$ cat config.mk
export PLATFORM = ihp-sg13g2
export DESIGN_NAME = sic_exec_lsq_flat
export DESIGN_NICKNAME = d
export VERILOG_FILES = /design/src/rtl/sic_exec_lsq_if.sv /design/src/rtl/sic_exec_lsq.sv /design/src/flat_wrapper.sv
export SDC_FILE = /design/constraint.sdc
export NUM_CORES = 1
export LEC_CHECK = 0
export ABC_AREA = 1
export BUFFER_PORTS_ARGS = -buffer_cell sg13g2_buf_2
export CAP_MARGIN = 20
export CELL_PAD_IN_SITES_DETAIL_PLACEMENT = 1
export CELL_PAD_IN_SITES_GLOBAL_PLACEMENT = 1
export CORE_MARGIN = 20
export CORE_UTILIZATION = 43
export CTS_CLUSTER_DIAMETER = 50
export DETAILED_ROUTE_END_ITERATION = 8
export GPL_TIMING_DRIVEN = 0
export PLACE_DENSITY = 0.8
export SYNTH_ARGS = -nofsm -noshare
export SYNTH_HDL_FRONTEND = slang
export SYNTH_SLANG_ARGS = --single-unit
$ cat constraint.sdc
create_clock -name clk -period 3 [get_ports clk]
set_input_delay 0.6 -clock clk [delete_from_list [all_inputs] [get_ports clk]]
set_output_delay 0.6 -clock clk [all_outputs]
set_load 0.02 [all_outputs]
$ cat src/rtl/sic_exec_lsq_if.sv
// Bundle of all packet, operand, ECR, memory, commit and exception signals of sic_exec_lsq.
// The master side is the surrounding pipeline/memory; the slave side is the LSQ itself.
interface sic_exec_lsq_if #(
  parameter int DEPTH    = 2,
  parameter int ID_WIDTH = 4,
  parameter int ECR_ID_W = 1
);
  localparam int CNT_W = $clog2(DEPTH) + 1;

  logic                pkt_valid;
  logic [ID_WIDTH-1:0] pkt_issue_id;
  logic                pkt_mem_read;
  logic                pkt_mem_write;
  logic                pkt_write_gpr;
  logic [1:0]          pkt_size;
  logic                pkt_unsigned;
  logic [31:0]         pkt_imm;
  logic                pkt_read_rs;
  logic                pkt_read_rt;
  logic                pkt_dep_ecr_valid;
  logic [ECR_ID_W-1:0] pkt_dep_ecr_id;
  logic                req_instr;
  logic                rs_valid;
  logic                rt_valid;
  logic [31:0]         rs_rdata;
  logic [31:0]         rt_rdata;
  logic                ecr_read_en;
  logic [ECR_ID_W-1:0] ecr_read_addr;
  logic [1:0]          ecr_read_data;
  logic                mem_req;
  logic [ID_WIDTH-1:0] mem_req_issue_id;
  logic [29:0]         mem_addr;
  logic [3:0]          mem_be;
  logic [31:0]         mem_wdata;
  logic                mem_wen;
  logic                mem_grant;
  logic [31:0]         mem_rdata;
  logic                mem_release_lock;
  logic                reg_wcommit;
  logic [ID_WIDTH-1:0] reg_issue_id;
  logic [31:0]         reg_wdata;
  logic                exc_valid;
  logic [ID_WIDTH-1:0] exc_issue_id;
  logic [31:0]         exc_badaddr;
  logic [CNT_W-1:0]    q_count;

  modport master (
    output pkt_valid, pkt_issue_id, pkt_mem_read, pkt_mem_write, pkt_write_gpr, pkt_size,
           pkt_unsigned, pkt_imm, pkt_read_rs, pkt_read_rt, pkt_dep_ecr_valid, pkt_dep_ecr_id,
           rs_valid, rt_valid, rs_rdata, rt_rdata, ecr_read_data, mem_grant, mem_rdata,
    input  req_instr, ecr_read_en, ecr_read_addr, mem_req, mem_req_issue_id, mem_addr, mem_be,
           mem_wdata, mem_wen, mem_release_lock, reg_wcommit, reg_issue_id, reg_wdata,
           exc_valid, exc_issue_id, exc_badaddr, q_count
  );

  modport slave (
    input  pkt_valid, pkt_issue_id, pkt_mem_read, pkt_mem_write, pkt_write_gpr, pkt_size,
           pkt_unsigned, pkt_imm, pkt_read_rs, pkt_read_rt, pkt_dep_ecr_valid, pkt_dep_ecr_id,
           rs_valid, rt_valid, rs_rdata, rt_rdata, ecr_read_data, mem_grant, mem_rdata,
    output req_instr, ecr_read_en, ecr_read_addr, mem_req, mem_req_issue_id, mem_addr, mem_be,
           mem_wdata, mem_wen, mem_release_lock, reg_wcommit, reg_issue_id, reg_wdata,
           exc_valid, exc_issue_id, exc_badaddr, q_count
  );
endinterface

$ cat src/rtl/sic_exec_lsq.sv
// Load/store execute stage: one AGU slot waiting on operands/ECR, feeding an in-order
// grant queue that issues word-addressed memory requests and commits load results.
module sic_exec_lsq #(
  parameter int DEPTH    = 2,
  parameter int ID_WIDTH = 4,
  parameter int ECR_ID_W = 1
) (
  input logic clk,
  input logic rst,
  sic_exec_lsq_if.slave bus
);
  localparam int PTR_W = $clog2(DEPTH);
  localparam int CNT_W = PTR_W + 1;

  typedef enum logic [0:0] {IDLE = 1'b0, WAIT_OPND = 1'b1} agu_state_e;

  typedef struct packed {
    logic [ID_WIDTH-1:0] id;
    logic                rd;
    logic                wr;
    logic                wgpr;
    logic [1:0]          size;
    logic                uns;
    logic [31:0]         imm;
    logic                read_rs;
    logic                read_rt;
    logic                dep_v;
    logic [ECR_ID_W-1:0] dep_id;
  } slot_t;

  typedef struct packed {
    logic [ID_WIDTH-1:0] id;
    logic [29:0]         waddr;
    logic [3:0]          be;
    logic [31:0]         wdata;
    logic [1:0]          lane;
    logic [1:0]          size;
    logic                uns;
    logic                rd;
    logic                wr;
    logic                wgpr;
  } entry_t;

  agu_state_e          state_q, state_d;
  slot_t               slot_q, slot_d;
  entry_t              entries_q [DEPTH];
  entry_t              entries_d [DEPTH];
  logic [PTR_W-1:0]    head_q, head_d, tail_q, tail_d;
  logic [CNT_W-1:0]    count_q, count_d;
  logic                exc_valid_q, exc_valid_d;
  logic [ID_WIDTH-1:0] exc_id_q, exc_id_d;
  logic [31:0]         exc_addr_q, exc_addr_d;

  logic        busy_s, ecr_en_s, rf_ok_s, ecr_ok_s, abort_s, go_s, bad_s;
  logic        full_s, deq_s, enq_s, take_exc_s, mem_req_s, commit_s;
  logic [31:0] addr_s, ld_data_s;
  logic [7:0]  ld_byte_s;
  logic [15:0] ld_half_s;
  entry_t      new_entry_s, head_s;

  // AGU slot decision: abort beats exception beats enqueue; anything else stalls.
  always_comb begin
    busy_s    = (state_q == WAIT_OPND);
    ecr_en_s  = busy_s && slot_q.dep_v && !rst;
    rf_ok_s   = (!slot_q.read_rs || bus.rs_valid) && (!slot_q.read_rt || bus.rt_valid);
    ecr_ok_s  = !slot_q.dep_v || (bus.ecr_read_data == 2'b01);
    abort_s   = ecr_en_s && (bus.ecr_read_data == 2'b10);
    addr_s    = bus.rs_rdata + slot_q.imm;
    bad_s     = (slot_q.size == 2'd3) ||
                ((slot_q.size == 2'd1) && addr_s[0]) ||
                ((slot_q.size == 2'd2) && (addr_s[1:0] != 2'b00));
    full_s    = (count_q == CNT_W'(DEPTH));
    mem_req_s = (count_q != {CNT_W{1'b0}}) && !rst;
    deq_s     = mem_req_s && bus.mem_grant;
    go_s      = busy_s && !rst && !abort_s && rf_ok_s && ecr_ok_s;
    take_exc_s = go_s && bad_s;
    enq_s     = go_s && !bad_s && (!full_s || deq_s);

    new_entry_s       = '0;
    new_entry_s.id    = slot_q.id;
    new_entry_s.waddr = addr_s[31:2];
    new_entry_s.lane  = addr_s[1:0];
    new_entry_s.size  = slot_q.size;
    new_entry_s.uns   = slot_q.uns;
    new_entry_s.rd    = slot_q.rd;
    new_entry_s.wr    = slot_q.wr;
    new_entry_s.wgpr  = slot_q.wgpr;
    case (slot_q.size)
      2'd0: begin
        new_entry_s.be    = 4'b0001 << addr_s[1:0];
        new_entry_s.wdata = {4{bus.rt_rdata[7:0]}};
      end
      2'd1: begin
        new_entry_s.be    = addr_s[1] ? 4'b1100 : 4'b0011;
        new_entry_s.wdata = {2{bus.rt_rdata[15:0]}};
      end
      default: begin
        new_entry_s.be    = 4'b1111;
        new_entry_s.wdata = bus.rt_rdata;
      end
    endcase

    slot_d = slot_q;
    case (state_q)
      IDLE: begin
        if (bus.pkt_valid) begin
          state_d        = WAIT_OPND;
          slot_d.id      = bus.pkt_issue_id;
          slot_d.rd      = bus.pkt_mem_read;
          slot_d.wr      = bus.pkt_mem_write;
          slot_d.wgpr    = bus.pkt_write_gpr;
          slot_d.size    = bus.pkt_size;
          slot_d.uns     = bus.pkt_unsigned;
          slot_d.imm     = bus.pkt_imm;
          slot_d.read_rs = bus.pkt_read_rs;
          slot_d.read_rt = bus.pkt_read_rt;
          slot_d.dep_v   = bus.pkt_dep_ecr_valid;
          slot_d.dep_id  = bus.pkt_dep_ecr_id;
        end else begin
          state_d = IDLE;
        end
      end
      WAIT_OPND: begin
        if (abort_s || take_exc_s || enq_s) begin
          state_d = IDLE;
        end else begin
          state_d = WAIT_OPND;
        end
      end
      default: state_d = IDLE;
    endcase

    exc_valid_d = take_exc_s;
    exc_id_d    = take_exc_s ? slot_q.id : {ID_WIDTH{1'b0}};
    exc_addr_d  = take_exc_s ? addr_s : 32'd0;
  end

  // Grant queue bookkeeping; an enqueued entry is only visible at the head next cycle.
  always_comb begin
    entries_d = entries_q;
    if (enq_s) begin
      entries_d[tail_q] = new_entry_s;
    end else begin
      entries_d[tail_q] = entries_q[tail_q];
    end
    tail_d  = tail_q + PTR_W'(enq_s);
    head_d  = head_q + PTR_W'(deq_s);
    count_d = count_q + CNT_W'(enq_s) - CNT_W'(deq_s);
  end

  // Head-entry load data extraction by lane and extension mode.
  always_comb begin
    head_s    = entries_q[head_q];
    commit_s  = deq_s && head_s.rd && head_s.wgpr;
    ld_byte_s = bus.mem_rdata[{head_s.lane, 3'b000} +: 8];
    ld_half_s = head_s.lane[1] ? bus.mem_rdata[31:16] : bus.mem_rdata[15:0];
    case (head_s.size)
      2'd0:    ld_data_s = head_s.uns ? {24'd0, ld_byte_s} : {{24{ld_byte_s[7]}}, ld_byte_s};
      2'd1:    ld_data_s = head_s.uns ? {16'd0, ld_half_s} : {{16{ld_half_s[15]}}, ld_half_s};
      default: ld_data_s = bus.mem_rdata;
    endcase
  end

  // All state registers with synchronous reset.
  always_ff @(posedge clk) begin
    if (rst) begin
      state_q     <= IDLE;
      slot_q      <= '0;
      head_q      <= '0;
      tail_q      <= '0;
      count_q     <= '0;
      exc_valid_q <= 1'b0;
      exc_id_q    <= '0;
      exc_addr_q  <= 32'd0;
      for (int i = 0; i < DEPTH; i++) begin
        entries_q[i] <= '0;
      end
    end else begin
      state_q     <= state_d;
      slot_q      <= slot_d;
      head_q      <= head_d;
      tail_q      <= tail_d;
      count_q     <= count_d;
      exc_valid_q <= exc_valid_d;
      exc_id_q    <= exc_id_d;
      exc_addr_q  <= exc_addr_d;
      entries_q   <= entries_d;
    end
  end

  assign bus.req_instr        = (!busy_s || rst) && !bus.pkt_valid;
  assign bus.ecr_read_en      = ecr_en_s;
  assign bus.ecr_read_addr    = ecr_en_s ? slot_q.dep_id : {ECR_ID_W{1'b0}};
  assign bus.mem_req          = mem_req_s;
  assign bus.mem_req_issue_id = mem_req_s ? head_s.id : {ID_WIDTH{1'b0}};
  assign bus.mem_addr         = mem_req_s ? head_s.waddr : 30'd0;
  assign bus.mem_be           = mem_req_s ? head_s.be : 4'd0;
  assign bus.mem_wdata        = mem_req_s ? head_s.wdata : 32'd0;
  assign bus.mem_wen          = deq_s && head_s.wr;
  assign bus.mem_release_lock = deq_s;
  assign bus.reg_wcommit      = commit_s;
  assign bus.reg_issue_id     = commit_s ? head_s.id : {ID_WIDTH{1'b0}};
  assign bus.reg_wdata        = commit_s ? ld_data_s : 32'd0;
  assign bus.exc_valid        = exc_valid_q && !rst;
  assign bus.exc_issue_id     = rst ? {ID_WIDTH{1'b0}} : exc_id_q;
  assign bus.exc_badaddr      = rst ? 32'd0 : exc_addr_q;
  assign bus.q_count          = rst ? {CNT_W{1'b0}} : count_q;
endmodule

$ cat src/flat_wrapper.sv
// flat-port wrapper written by rule: the top's interface ports become plain ports
module sic_exec_lsq_flat 
#(
  parameter int DEPTH    = 2,
  parameter int ID_WIDTH = 4,
  parameter int ECR_ID_W = 1
)
  (clk, rst, bus_pkt_valid, bus_pkt_issue_id, bus_pkt_mem_read, bus_pkt_mem_write, bus_pkt_write_gpr, bus_pkt_size, bus_pkt_unsigned, bus_pkt_imm, bus_pkt_read_rs, bus_pkt_read_rt, bus_pkt_dep_ecr_valid, bus_pkt_dep_ecr_id, bus_rs_valid, bus_rt_valid, bus_rs_rdata, bus_rt_rdata, bus_ecr_read_data, bus_mem_grant, bus_mem_rdata, bus_req_instr, bus_ecr_read_en, bus_ecr_read_addr, bus_mem_req, bus_mem_req_issue_id, bus_mem_addr, bus_mem_be, bus_mem_wdata, bus_mem_wen, bus_mem_release_lock, bus_reg_wcommit, bus_reg_issue_id, bus_reg_wdata, bus_exc_valid, bus_exc_issue_id, bus_exc_badaddr, bus_q_count);
  sic_exec_lsq_if #(.DEPTH(DEPTH), .ID_WIDTH(ID_WIDTH), .ECR_ID_W(ECR_ID_W)) bus_i ();
  input logic clk;
  input logic rst;
  input wire logic [$bits(bus_i.pkt_valid)-1:0] bus_pkt_valid;
  input wire logic [$bits(bus_i.pkt_issue_id)-1:0] bus_pkt_issue_id;
  input wire logic [$bits(bus_i.pkt_mem_read)-1:0] bus_pkt_mem_read;
  input wire logic [$bits(bus_i.pkt_mem_write)-1:0] bus_pkt_mem_write;
  input wire logic [$bits(bus_i.pkt_write_gpr)-1:0] bus_pkt_write_gpr;
  input wire logic [$bits(bus_i.pkt_size)-1:0] bus_pkt_size;
  input wire logic [$bits(bus_i.pkt_unsigned)-1:0] bus_pkt_unsigned;
  input wire logic [$bits(bus_i.pkt_imm)-1:0] bus_pkt_imm;
  input wire logic [$bits(bus_i.pkt_read_rs)-1:0] bus_pkt_read_rs;
  input wire logic [$bits(bus_i.pkt_read_rt)-1:0] bus_pkt_read_rt;
  input wire logic [$bits(bus_i.pkt_dep_ecr_valid)-1:0] bus_pkt_dep_ecr_valid;
  input wire logic [$bits(bus_i.pkt_dep_ecr_id)-1:0] bus_pkt_dep_ecr_id;
  input wire logic [$bits(bus_i.rs_valid)-1:0] bus_rs_valid;
  input wire logic [$bits(bus_i.rt_valid)-1:0] bus_rt_valid;
  input wire logic [$bits(bus_i.rs_rdata)-1:0] bus_rs_rdata;
  input wire logic [$bits(bus_i.rt_rdata)-1:0] bus_rt_rdata;
  input wire logic [$bits(bus_i.ecr_read_data)-1:0] bus_ecr_read_data;
  input wire logic [$bits(bus_i.mem_grant)-1:0] bus_mem_grant;
  input wire logic [$bits(bus_i.mem_rdata)-1:0] bus_mem_rdata;
  output wire logic [$bits(bus_i.req_instr)-1:0] bus_req_instr;
  output wire logic [$bits(bus_i.ecr_read_en)-1:0] bus_ecr_read_en;
  output wire logic [$bits(bus_i.ecr_read_addr)-1:0] bus_ecr_read_addr;
  output wire logic [$bits(bus_i.mem_req)-1:0] bus_mem_req;
  output wire logic [$bits(bus_i.mem_req_issue_id)-1:0] bus_mem_req_issue_id;
  output wire logic [$bits(bus_i.mem_addr)-1:0] bus_mem_addr;
  output wire logic [$bits(bus_i.mem_be)-1:0] bus_mem_be;
  output wire logic [$bits(bus_i.mem_wdata)-1:0] bus_mem_wdata;
  output wire logic [$bits(bus_i.mem_wen)-1:0] bus_mem_wen;
  output wire logic [$bits(bus_i.mem_release_lock)-1:0] bus_mem_release_lock;
  output wire logic [$bits(bus_i.reg_wcommit)-1:0] bus_reg_wcommit;
  output wire logic [$bits(bus_i.reg_issue_id)-1:0] bus_reg_issue_id;
  output wire logic [$bits(bus_i.reg_wdata)-1:0] bus_reg_wdata;
  output wire logic [$bits(bus_i.exc_valid)-1:0] bus_exc_valid;
  output wire logic [$bits(bus_i.exc_issue_id)-1:0] bus_exc_issue_id;
  output wire logic [$bits(bus_i.exc_badaddr)-1:0] bus_exc_badaddr;
  output wire logic [$bits(bus_i.q_count)-1:0] bus_q_count;
  assign bus_i.pkt_valid = bus_pkt_valid;
  assign bus_i.pkt_issue_id = bus_pkt_issue_id;
  assign bus_i.pkt_mem_read = bus_pkt_mem_read;
  assign bus_i.pkt_mem_write = bus_pkt_mem_write;
  assign bus_i.pkt_write_gpr = bus_pkt_write_gpr;
  assign bus_i.pkt_size = bus_pkt_size;
  assign bus_i.pkt_unsigned = bus_pkt_unsigned;
  assign bus_i.pkt_imm = bus_pkt_imm;
  assign bus_i.pkt_read_rs = bus_pkt_read_rs;
  assign bus_i.pkt_read_rt = bus_pkt_read_rt;
  assign bus_i.pkt_dep_ecr_valid = bus_pkt_dep_ecr_valid;
  assign bus_i.pkt_dep_ecr_id = bus_pkt_dep_ecr_id;
  assign bus_i.rs_valid = bus_rs_valid;
  assign bus_i.rt_valid = bus_rt_valid;
  assign bus_i.rs_rdata = bus_rs_rdata;
  assign bus_i.rt_rdata = bus_rt_rdata;
  assign bus_i.ecr_read_data = bus_ecr_read_data;
  assign bus_i.mem_grant = bus_mem_grant;
  assign bus_i.mem_rdata = bus_mem_rdata;
  assign bus_req_instr = bus_i.req_instr;
  assign bus_ecr_read_en = bus_i.ecr_read_en;
  assign bus_ecr_read_addr = bus_i.ecr_read_addr;
  assign bus_mem_req = bus_i.mem_req;
  assign bus_mem_req_issue_id = bus_i.mem_req_issue_id;
  assign bus_mem_addr = bus_i.mem_addr;
  assign bus_mem_be = bus_i.mem_be;
  assign bus_mem_wdata = bus_i.mem_wdata;
  assign bus_mem_wen = bus_i.mem_wen;
  assign bus_mem_release_lock = bus_i.mem_release_lock;
  assign bus_reg_wcommit = bus_i.reg_wcommit;
  assign bus_reg_issue_id = bus_i.reg_issue_id;
  assign bus_reg_wdata = bus_i.reg_wdata;
  assign bus_exc_valid = bus_i.exc_valid;
  assign bus_exc_issue_id = bus_i.exc_issue_id;
  assign bus_exc_badaddr = bus_i.exc_badaddr;
  assign bus_q_count = bus_i.q_count;
  sic_exec_lsq #(.DEPTH(DEPTH), .ID_WIDTH(ID_WIDTH), .ECR_ID_W(ECR_ID_W)) u_core (.clk(clk), .rst(rst), .bus(bus_i));
endmodule
==> results of run 1 <==
[kinds of logic after synthesis]
group	share of synthesized area, %
AO/OA/AOI/OAI	22.3
AND/OR/NAND/NOR	17.2
buffers and inverters	8.34
flip-flops	49.6
XOR/XNOR	2.05
multiplexers	0.527
other	0.0301
[layout make-up]
type                            count  area [sq um]  share of cell area (%)
Tie cell                          244          1770                    5.44
Multi-Input combinational cell   1138         10100                    31.1
Timing Repair Buffer              420          3620                    11.1
Clock inverter                     18           136                   0.418
Sequential cell                   244         12000                    36.7
Buffer                            113          1020                    3.12
Inverter                          178           989                    3.04
Clock buffer                       72          2940                    9.03
[repair_timing]
action	in CTS	in global routing
setup buffers	1	7
gates resized for setup	9	7
pin swaps	1	3
hold buffers	0	0
setup endpoints to repair	100	64
[registers in the layout, indices dropped and copies added (netlist names)]
name,cells
u_core.new_entry_s,10
u_core.exc_addr_q,32
u_core.head_q,1
u_core.busy_s,1
u_core.entries_q,156
u_core.exc_valid_q,1
u_core.exc_id_q,4
u_core.slot_q,36
u_core.count_q,2
u_core.tail_q,1
[how the worst max path moves through the flow]
| stage | startpoint | endpoint | slack (ns) | depth (start not counted) |
|---|---|---|---|---|
| after floorplan | rst | bus_reg_wdata[27] | 0.19 | 12 |
| after global placement | rst | bus_reg_wdata[0] | -0.22 | 13 |
| after detailed placement | rst | u_core.entries_q[115] | -0.58 | 18 |
| after CTS | bus_rs_rdata[1] | u_core.entries_q[120] | 0.009 | 17 |
| after global routing | bus_rs_rdata[1] | u_core.entries_q[119] | 0.002 | 17 |
| final | rst | bus_reg_wdata[12] | 0.15 | 15 |
[per-stage QoR]
stage / instances / cell area, sq um / hold slack [ns]
floorplan: 1918 / 25900 / 0.264
global placement: 2218 / 28600 / 0.275
detailed placement: 2329 / 29400 / 0.279
CTS: 2419 / 32500 / 0.286
global route: 2427 / 32600 / 0.296
finish: 2427 / 32600 / 0.284
[report_power, final]
part	internal (uW)	switching [uW]	total (uW)
Combinational	282	587	869
Sequential	4580	44.2	4630
Clock	3140	1290	4430
Total	8000	1920	9930
[placed cells by master, fill, tap and decap left out, drive strengths merged, types with 3 or more instances in the layout]
cell    synthesis  layout
dfrbpq        244     244
nand4           3       3
inv           178     196
a22oi          14      14
nor2b          44      44
xor2           23      23
nand2b         35      35
o21ai         240     240
nand2         314     314
mux2            7       7
tiehi           1     244
a21oi         331     331
nor3            4       4
nor2           89      89
and2            5       5
xnor2          11      11
buf           114     605
nand3          16      16
[metal layers]
metal   vias to the layer above  share of wire [%]  GRT usage (%)
Metal1                     6901                  -              -
Metal3                      274                 42           18.3
Metal5                        -                  0              0
Metal2                     6244                 55           30.9
Metal4                        0                3.0          0.549
[worst reg2reg max path, stage by stage, from the launching register on]
cell and delay (ns):
dfrbpq_1 0.20, nor2_2 0.05, nand2b_1 0.10, xor2_1 0.16, inv_1 0.19, a21o_1 0.19, and2_1 0.12, nand2_1 0.11
nor2_1 0.18, buf_16 0.12, buf_2 0.18, inv_1 0.16, buf_1 0.13, buf_1 0.17, buf_1 0.17, buf_1 0.20
a21oi_1 0.11
==> impl_metrics.yaml, run 1 <==
sta:
  finalSetupTns_ns: 0
  fin_skew_ns: 0.00807
  finalCritPeriodShare_pct: 94.9
  max-slew-margin-rel_pct: 86.4
  drv_fanout: 0
  slew_violations: 0
  tightest_slew_ns: 0.341
  worst_slack_ns: 0.153
  min_period_ns: 2.85
  rsz0062_at_grt: "no"
  final-setup-viol-count: 0
  fmax_mhz: 351
  hold_violations: 0
setup_path:
  critPathBufInv: 9
  reg2reg_depth: 16
  reg2reg_slack_ns: 0.34
  cp_data_arrival_time_ns: 2.25
  crit_path_max_incr_delay_ns: 0.16
  cpMostUsedCell: "buf_1"
  critPathKind: "in -> out"
  worstSetupStartpointType: "input port"
  required_ns: 2.40
  rr_startpoint: "u_core.slot_q[5]"
  cp_cell_sequence: "buf_1, buf_4, nor2b_2, nor2_2, inv_1, nand2_2, inv_2, nand4_1, nand2_1, inv_1, buf_1, buf_1, buf_1, a21oi_1, buf_2"
  worstPathMaxFanout: 8
  cp_slowest_cell: "buf_1"
  cp_top_family: "buffers and inverters"
  critPathCaptureType: "output port"
  r2r_end: "u_core.entries_q[120]"
power:
  leakage_uw: 1.30
  ir_drop_uv: 8520
  p_per_area_nw_per_um2: 305
  p_total_uw: 9930
global_routing:
  grt_pass1_vias: 14100
  grt_max_degree: 11
  grtUsageTotal_pct: 12.1
  grt_pass1_wl_um: 106000
  grt_overflow: 0
  antenna_found_initial: 0
floorplanning:
  taps: 0
  dieArea_sq_um: 76600
  io_pins: 302
  initial_core_util_pct: 44.2
  rows: 61
  fp.dieH_um: 277
  die_w_um: 277
  core_sq_um: 54500
detailed_routing:
  drtPass1Iterations: 4
  ant_nets: 0
  vias_per_cell: 5.53
  route.metal4.wl_um: 2210
  routed_wl_um: 72400
  dr_wl_metal3_um: 30400
  drc: 0
  num_vias: 13400
  metal2_length_um: 39800
  wire_per_inst_um: 29.8
  drt_iter0_drc: 578
worst_hold_path:
  hp-class: "reg -> reg"
  hold-path-cell-count: 2
  min_to: "u_core.entries_q[111]"
  hp-start: "u_core.entries_q[111]"
synthesis:
  ys_seq_area_share_pct: 49.6
  ys_ff_latch: 244
  synth_area_leader_cell: "dfrbpq_1"
  syn_inst: 1675
  synth.most_common_cell: "a21oi_1"
  syn_area_sq_um: 24100
  synth_flop_cell: "dfrbpq_1"
  synthTopCellsByCount: "327 x a21oi_1, 261 x nand2_1, 244 x dfrbpq_1"
  yosys.cell_types.count: 28
  syn_area_per_cell_sq_um: 14.4
  synth.area.top_cells: "dfrbpq_1 50%, a21oi_1 12%, o21ai_1 9.0%"
  yosysWarnings: 1
  synth_top_area_share_pct: 49.6
cells_and_area:
  nets: 2543
  num_antenna_cells: 0
  fin_util_pct: 59.8
  syn_to_final_growth_pct: 35.2
  fillers: 3881
  layout-drive-gt1-share_pct: 19.6
cts:
  cts.sinks: 244
  cts_tree: "built"
  clock_latency_ns: 0.32
  clk_pin_slew_ns: 0.03
  root_buffer: "buf_8"
  numCtsBuffers: 54
  cts.path.max_buffers: 3
  h-tree-depth: 3
status:
  outcome: "complete, no violations"
place:
  dp.final_hpwl_um: 58500
  gp_congestion: 0.568
  io_buffers: 300
  dp_slack_ns: -0.576
job:
  max_cap_violations: 0
(Power assumes the default switching activity.)
==> inputs of run 2 (changes only) <==
- clock period: 3 -> 3.12 ns (I/O delays scaled with it)
==> run 2 against run 1 <==
Compared with the run above:
- cell area about the same
- global-route usage unchanged
- non-clock buffer count decreased by 3
- wire length down 0.13%
- register-to-register slack gained 0.10 ns
- critical path type unchanged
==> impl_metrics.yaml, run 2 (synthesis gave the netlist of run 1 again) <==
cts:
  cts.path.max_buffers: 3
  cts_tree: "built"
  clock_latency_ns: 0.32
  ctsHoldBuffers: 0
  h-tree-depth: 3
  numCtsBuffers: 54
  cts.sinks: 244
  root_buffer: "buf_8"
  clk_pin_slew_ns: 0.03
cells_and_area:
  mostFrequentLayoutCells: "327 x a21oi_1, 303 x buf_2, 260 x nand2_1"
  largest_reg_flops: 156
  syn_to_final_growth_pct: 35.0
  top_regs: "u_core.entries_q x156, u_core.slot_q x36, u_core.exc_addr_q x32"
  top_register: "u_core.entries_q"
  final_common_cell: "a21oi_1"
  layout-drive-gt1-share_pct: 19.5
  num_antenna_cells: 0
  nets: 2540
  fillers: 3882
setup_path:
  cp_top_family: "buffers and inverters"
  cp_data_arrival_time_ns: 2.28
  rr_startpoint: "u_core.slot_q[5]"
  reg2reg_slack_ns: 0.44
  crit_path_max_incr_delay_ns: 0.17
  worstPathMaxFanout: 8
  critPathBufInv: 9
  worstSetupStartpointType: "input port"
  critPathKind: "in -> out"
  cp_slowest_cell: "buf_1"
  critPathCaptureType: "output port"
  crit_start: "rst"
  cp_cell_sequence: "buf_1, buf_4, nor2_2, nor2_2, inv_1, nand2_2, inv_2, nand4_1, nand2_1, inv_1, buf_1, buf_1, buf_1, a21oi_1, buf_2"
  required_ns: 2.50
  cpMostUsedCell: "buf_1"
sta:
  fin_skew_ns: 0.00824
  finalCritPeriodShare_pct: 93.1
  max-slew-margin-rel_pct: 86.1
  slew_violations: 0
  finalSetupTns_ns: 0
  hold_violations: 0
  drv_fanout: 0
  min_period_ns: 2.91
  final-setup-viol-count: 0
  rsz0062_at_grt: "no"
  tightest_slew_ns: 0.349
  fmax_mhz: 344
floorplanning:
  die_w_um: 277
  taps: 0
  rows: 61
  fp.dieH_um: 277
  io_pins: 302
  core_sq_um: 54500
  initial_core_util_pct: 44.2
  dieArea_sq_um: 76600
place:
  dp.final_hpwl_um: 58500
  io_buffers: 300
  gp_congestion: 0.568
detailed_routing:
  ant_nets: 0
  drtPass1Iterations: 4
  drt_iter0_drc: 588
  routed_wl_um: 72300
  num_vias: 13400
  drc: 0
  vias_per_cell: 5.54
  wire_per_inst_um: 29.8
global_routing:
  grtUsageTotal_pct: 12.1
  grt_pass1_vias: 14100
  antenna_found_initial: 0
  grt_max_degree: 11
  grt_pass1_wl_um: 106000
  grt_overflow: 0
power:
  p_total_uw: 9540
  leakage_uw: 1.30
  p_per_area_nw_per_um2: 293
  ir_drop_uv: 8170
status:
  outcome: "complete, no violations"
job:
  max_cap_violations: 0
worst_hold_path:
  hp-class: "reg -> reg"
  hp-start: "u_core.entries_q[111]"
[run 2: worst paths after layout]
check | end | depth (start not counted)
worst max-delay path | bus_reg_wdata[12] | 15
worst min-delay path | u_core.entries_q[111] | 2
worst max register to register | u_core.entries_q[120] | 16
worst min register to register | u_core.entries_q[111] | 2
[run 2: area by class of cell]
class | count | area [sq um] | share of cell area (%)
tie cells | 244 | 1770 | 5.44
clock buffers | 72 | 2940 | 9.04
clock inverters | 18 | 136 | 0.418
flip-flops and latches | 244 | 12000 | 36.7
inverters | 178 | 987 | 3.03
repair buffers | 417 | 3590 | 11.0
plain buffers | 113 | 1020 | 3.12
multi-input cells | 1138 | 10100 | 31.2
[run 2: worst register-to-register path, stage delays in order, from the launching register on]
cell	delay, ns
dfrbpq_1	0.20
nor2_2	0.05
nand2b_1	0.10
xor2_1	0.15
inv_1	0.19
a21o_1	0.19
and2_1	0.12
nand2_1	0.11
nor2_1	0.18
buf_16	0.12
buf_2	0.18
inv_1	0.16
buf_1	0.13
buf_1	0.17
buf_1	0.18
buf_1	0.20
a21oi_1	0.11
[run 2: per-layer routing]
metal / vias to the layer above / wire length, um / global-route usage (%)
Metal4: 2 / 2290 / 0.549
Metal2: 6282 / 39600 / 30.9
Metal5: - / 1 / 0
Metal3: 259 / 30500 / 18.3
Metal1: 6896 / - / -
[run 2: repair_timing]
item / in CTS / in global routing
pin swaps: 1 / 2
setup buffers: 1 / 4
resized for setup: 5 / 7
setup endpoints to repair: 83 / 48
endpoints found under the hold margin: 0 / 0
[run 2: where the power goes]
| part | total [uW] | switching [uW] | internal, uW |
|---|---|---|---|
| clock network | 4260 | 1240 | 3020 |
| registers | 4450 | 42.3 | 4410 |
| logic | 835 | 565 | 271 |
[run 2: through the flow]
step	utilization, %	setup WS (ns)	instance area, sq um	instances	hold slack (ns)
after detailed placement	54.0	-0.491	29400	2329	0.279
after floorplan	-	0.259	25900	1918	0.264
after global routing	59.7	0.0563	32500	2424	0.296
final	59.7	0.214	32500	2424	0.285
after CTS	59.6	0.00476	32500	2419	0.286
after global placement	52.5	-0.152	28600	2218	0.275
==> inputs of run 3 (changes only) <==
- ABC_AREA: 1 -> default
- CORE_UTILIZATION: 43 -> 44
- PLACE_DENSITY: 0.8 -> 0.81
==> run 3 against run 2 <==
Compared with the run above:
- wire length grew 18%
- cell count up 8.2%
- power down 3.3%
- clock-buffer cell count down 6
- clock power shrank 6.6%
- sequential power down 1%
- clock skew grew 0.0031 ns
- sequential cell count stayed put
- fmax down 2.2%
==> impl_metrics.yaml, run 3 <==
setup_path:
  cp_cell_sequence: "buf_1, buf_1, buf_2, buf_1, buf_2, buf_1, buf_1, nor2b_1, buf_2"
  worstPathMaxFanout: 8
  crit_path_max_incr_delay_ns: 0.31
  cp_slowest_cell: "buf_1"
  critPathKind: "in -> out"
  critPathCaptureType: "output port"
  crit_start: "rst"
  worstSetupStartpointType: "input port"
  required_ns: 2.50
  rr_startpoint: "u_core.slot_q[5]"
  cpMostUsedCell: "buf_1"
  critPathBufInv: 8
  cp_data_arrival_time_ns: 2.35
  cp_top_family: "buffers and inverters"
cells_and_area:
  fin_cells: 2622
  syn_to_final_growth_pct: 29.8
  largest_reg_flops: 156
  top_register: "u_core.entries_q"
  multi_input_area_sq_um: 12800
  num_antenna_cells: 0
  layout-drive-gt1-share_pct: 16.3
  final_common_cell: "buf_2"
  nets: 2739
  top_regs: "u_core.entries_q x156, u_core.slot_q x36, u_core.exc_addr_q x32"
  mostFrequentLayoutCells: "313 x buf_2, 300 x nand2_1, 265 x nor2_1, 265 x a21oi_1, 263 x buf_1"
  fillers: 4265
  register_area_sq_um: 12000
floorplanning:
  rows: 64
  fp.dieH_um: 287
  core_sq_um: 59600
  initial_core_util_pct: 45.0
  dieArea_sq_um: 82300
  taps: 0
  io_pins: 302
  die_w_um: 287
detailed_routing:
  drt_iter0_drc: 1001
  drc: 0
  routed_wl_um: 85300
  drtPass1Iterations: 5
  num_vias: 15400
  vias_per_cell: 5.87
  wire_per_inst_um: 32.5
  ant_nets: 0
synthesis:
  synthTopCellsByCount: "300 x nand2_1, 266 x nor2_1, 265 x a21oi_1"
  synth.most_common_cell: "nand2_1"
  ys_seq_area_share_pct: 44.6
  syn_inst: 1896
  yosysWarnings: 1
  yosys.cell_types.count: 34
  synth_flop_cell: "dfrbpq_1"
  syn_area_sq_um: 26800
  synth_top_area_share_pct: 44.6
  synth.area.top_cells: "dfrbpq_1 45%, a21oi_1 9.0%, nand2_1 8.1%"
  syn_area_per_cell_sq_um: 14.1
  synth_area_leader_cell: "dfrbpq_1"
  ys_ff_latch: 244
cts:
  h-tree-depth: 3
  cts_tree: "built"
  cts.path.max_buffers: 3
  numCtsBuffers: 54
  root_buffer: "buf_8"
  clock_latency_ns: 0.32
  cts.sinks: 244
  ctsHoldBuffers: 0
  clk_pin_slew_ns: 0.03
global_routing:
  grt_overflow: 0
  grt_pass1_vias: 15600
  grtUsageTotal_pct: 13.3
  grt_pass1_wl_um: 123000
  grt_max_degree: 9
  antenna_found_initial: 0
power:
  p_sw_uw: 1800
  leakage_uw: 1.46
  swShare_pct: 19.5
  power_frac_comb_pct: 9.2
  p_per_area_nw_per_um2: 265
  ir_drop_uv: 7210
  seqPwrFrac_pct: 47.7
  clkPwrFrac_pct: 43.1
  intPower_uw: 7430
sta:
  finalHoldWorstSlack_ns: 0.291
  final-setup-viol-count: 0
  fin_skew_ns: 0.0113
  hold_violations: 0
  max-slew-margin-rel_pct: 86.4
  finalCritPeriodShare_pct: 95.2
  min_period_ns: 2.97
  slew_violations: 0
  rsz0062_at_grt: "no"
  drv_fanout: 0
  tightest_slew_ns: 0.342
  fmax_mhz: 337
status:
  outcome: "complete, no violations"
place:
  dp.final_hpwl_um: 69700
  io_buffers: 270
  dp_cells: 2531
  gp_congestion: 0.518
worst_hold_path:
  hp-start: "u_core.entries_q[130]"
  hp-class: "reg -> reg"
job:
  max_cap_violations: 0
-- run 3: cell count changes in the layout (fill, tap and decap cells not counted), moves of 32 or more --
cell	before	now
nor3_1	4	78
nor2b_1	43	133
nand2_1	260	300
and2_1	5	41
a21oi_1	327	265
mux2_1	7	39
nand2_2	54	1
o21ai_1	240	65
inv_1	177	34
buf_1	217	263
nor2_1	82	265
-- run 3: layer usage --
layer | wire [um] | vias up | share of wire [%] | GRT usage (%)
Metal1 | - | 7597 | - | -
Metal4 | 4160 | 9 | 4.9 | 0.673
Metal3 | 37000 | 453 | 43 | 20.3
Metal5 | 61 | - | 0.072 | 0
Metal2 | 44100 | 7337 | 52 | 33.4
-- run 3: worst register-to-register path, stage delays in order, from the launching register on --
cell and delay, ns:
dfrbpq_1 0.19, buf_8 0.09, xnor2_1 0.20, o21ai_1 0.10, a221oi_1 0.24, nor2_1 0.18
nand2b_1 0.07, buf_2 0.12, nand2b_1 0.10, buf_4 0.11, buf_1 0.25, buf_4 0.21
buf_2 0.19, buf_2 0.15, buf_1 0.23, nand2_1 0.12, a21oi_1 0.10
-- run 3: worst paths after layout --
check                          end  slack, ns  cells past startpoint
min          u_core.entries_q[130]       0.29                      2
min reg2reg  u_core.entries_q[130]       0.29                      2
max reg2reg   u_core.entries_q[88]       0.33                     16
max             bus_exc_badaddr[1]       0.15                      9
-- run 3: repair_timing --
item	4_1_cts	5_1_grt
gates resized for setup	4	8
setup buffers	0	2
setup endpoints to repair	36	57
-- run 3: cell families after synthesis --
family | count (synthesis) | share of synthesized area (%)
buffers and inverters | 233 | 7.57
AND/OR/NAND/NOR | 935 | 28.3
flip-flops | 244 | 44.6
multiplexers | 39 | 2.64
other | 1 | 0.0271
AO/OA/AOI/OAI | 387 | 13.8
XOR/XNOR | 57 | 3.09
-- run 3: cell type report --
| class | count | share of cell area [%] |
|---|---|---|
| clock inverters | 23 | 0.490 |
| tie cells | 244 | 5.09 |
| repair buffers | 394 | 9.68 |
| flip-flops and latches | 244 | 34.4 |
| inverters | 26 | 0.407 |
| multi-input cells | 1418 | 36.9 |
| plain buffers | 207 | 5.42 |
| clock buffers | 66 | 7.67 |
-- run 3: power groups by stage --
| stage | sequential, uW | clock [uW] | combinational (uW) |
|---|---|---|---|
| CTS | 4400 | 3970 | 839 |
| floorplan | 4430 | 0 | 525 |
| global placement | 4430 | 0 | 761 |
| global route | 4410 | 4100 | 935 |
| finish | 4400 | 3980 | 852 |
| detailed placement | 4440 | 0 | 832 |
-- run 3: stage by stage --
step           area (sq um)  total power, uW  setup TNS [ns]  worst slack (ns)  utilization, %
6_report              34800             9230               0             0.150            58.4
3_5_place_dp          31900             5270          -12.13            -0.259            53.6
3_3_place_gp          31000             5190               0             0.117            52.1
4_1_cts               34800             9210               0            0.0189            58.3
5_1_grt               34800             9440               0          0.000150            58.4
2_1_floorplan         28600             4950               0             0.511               -
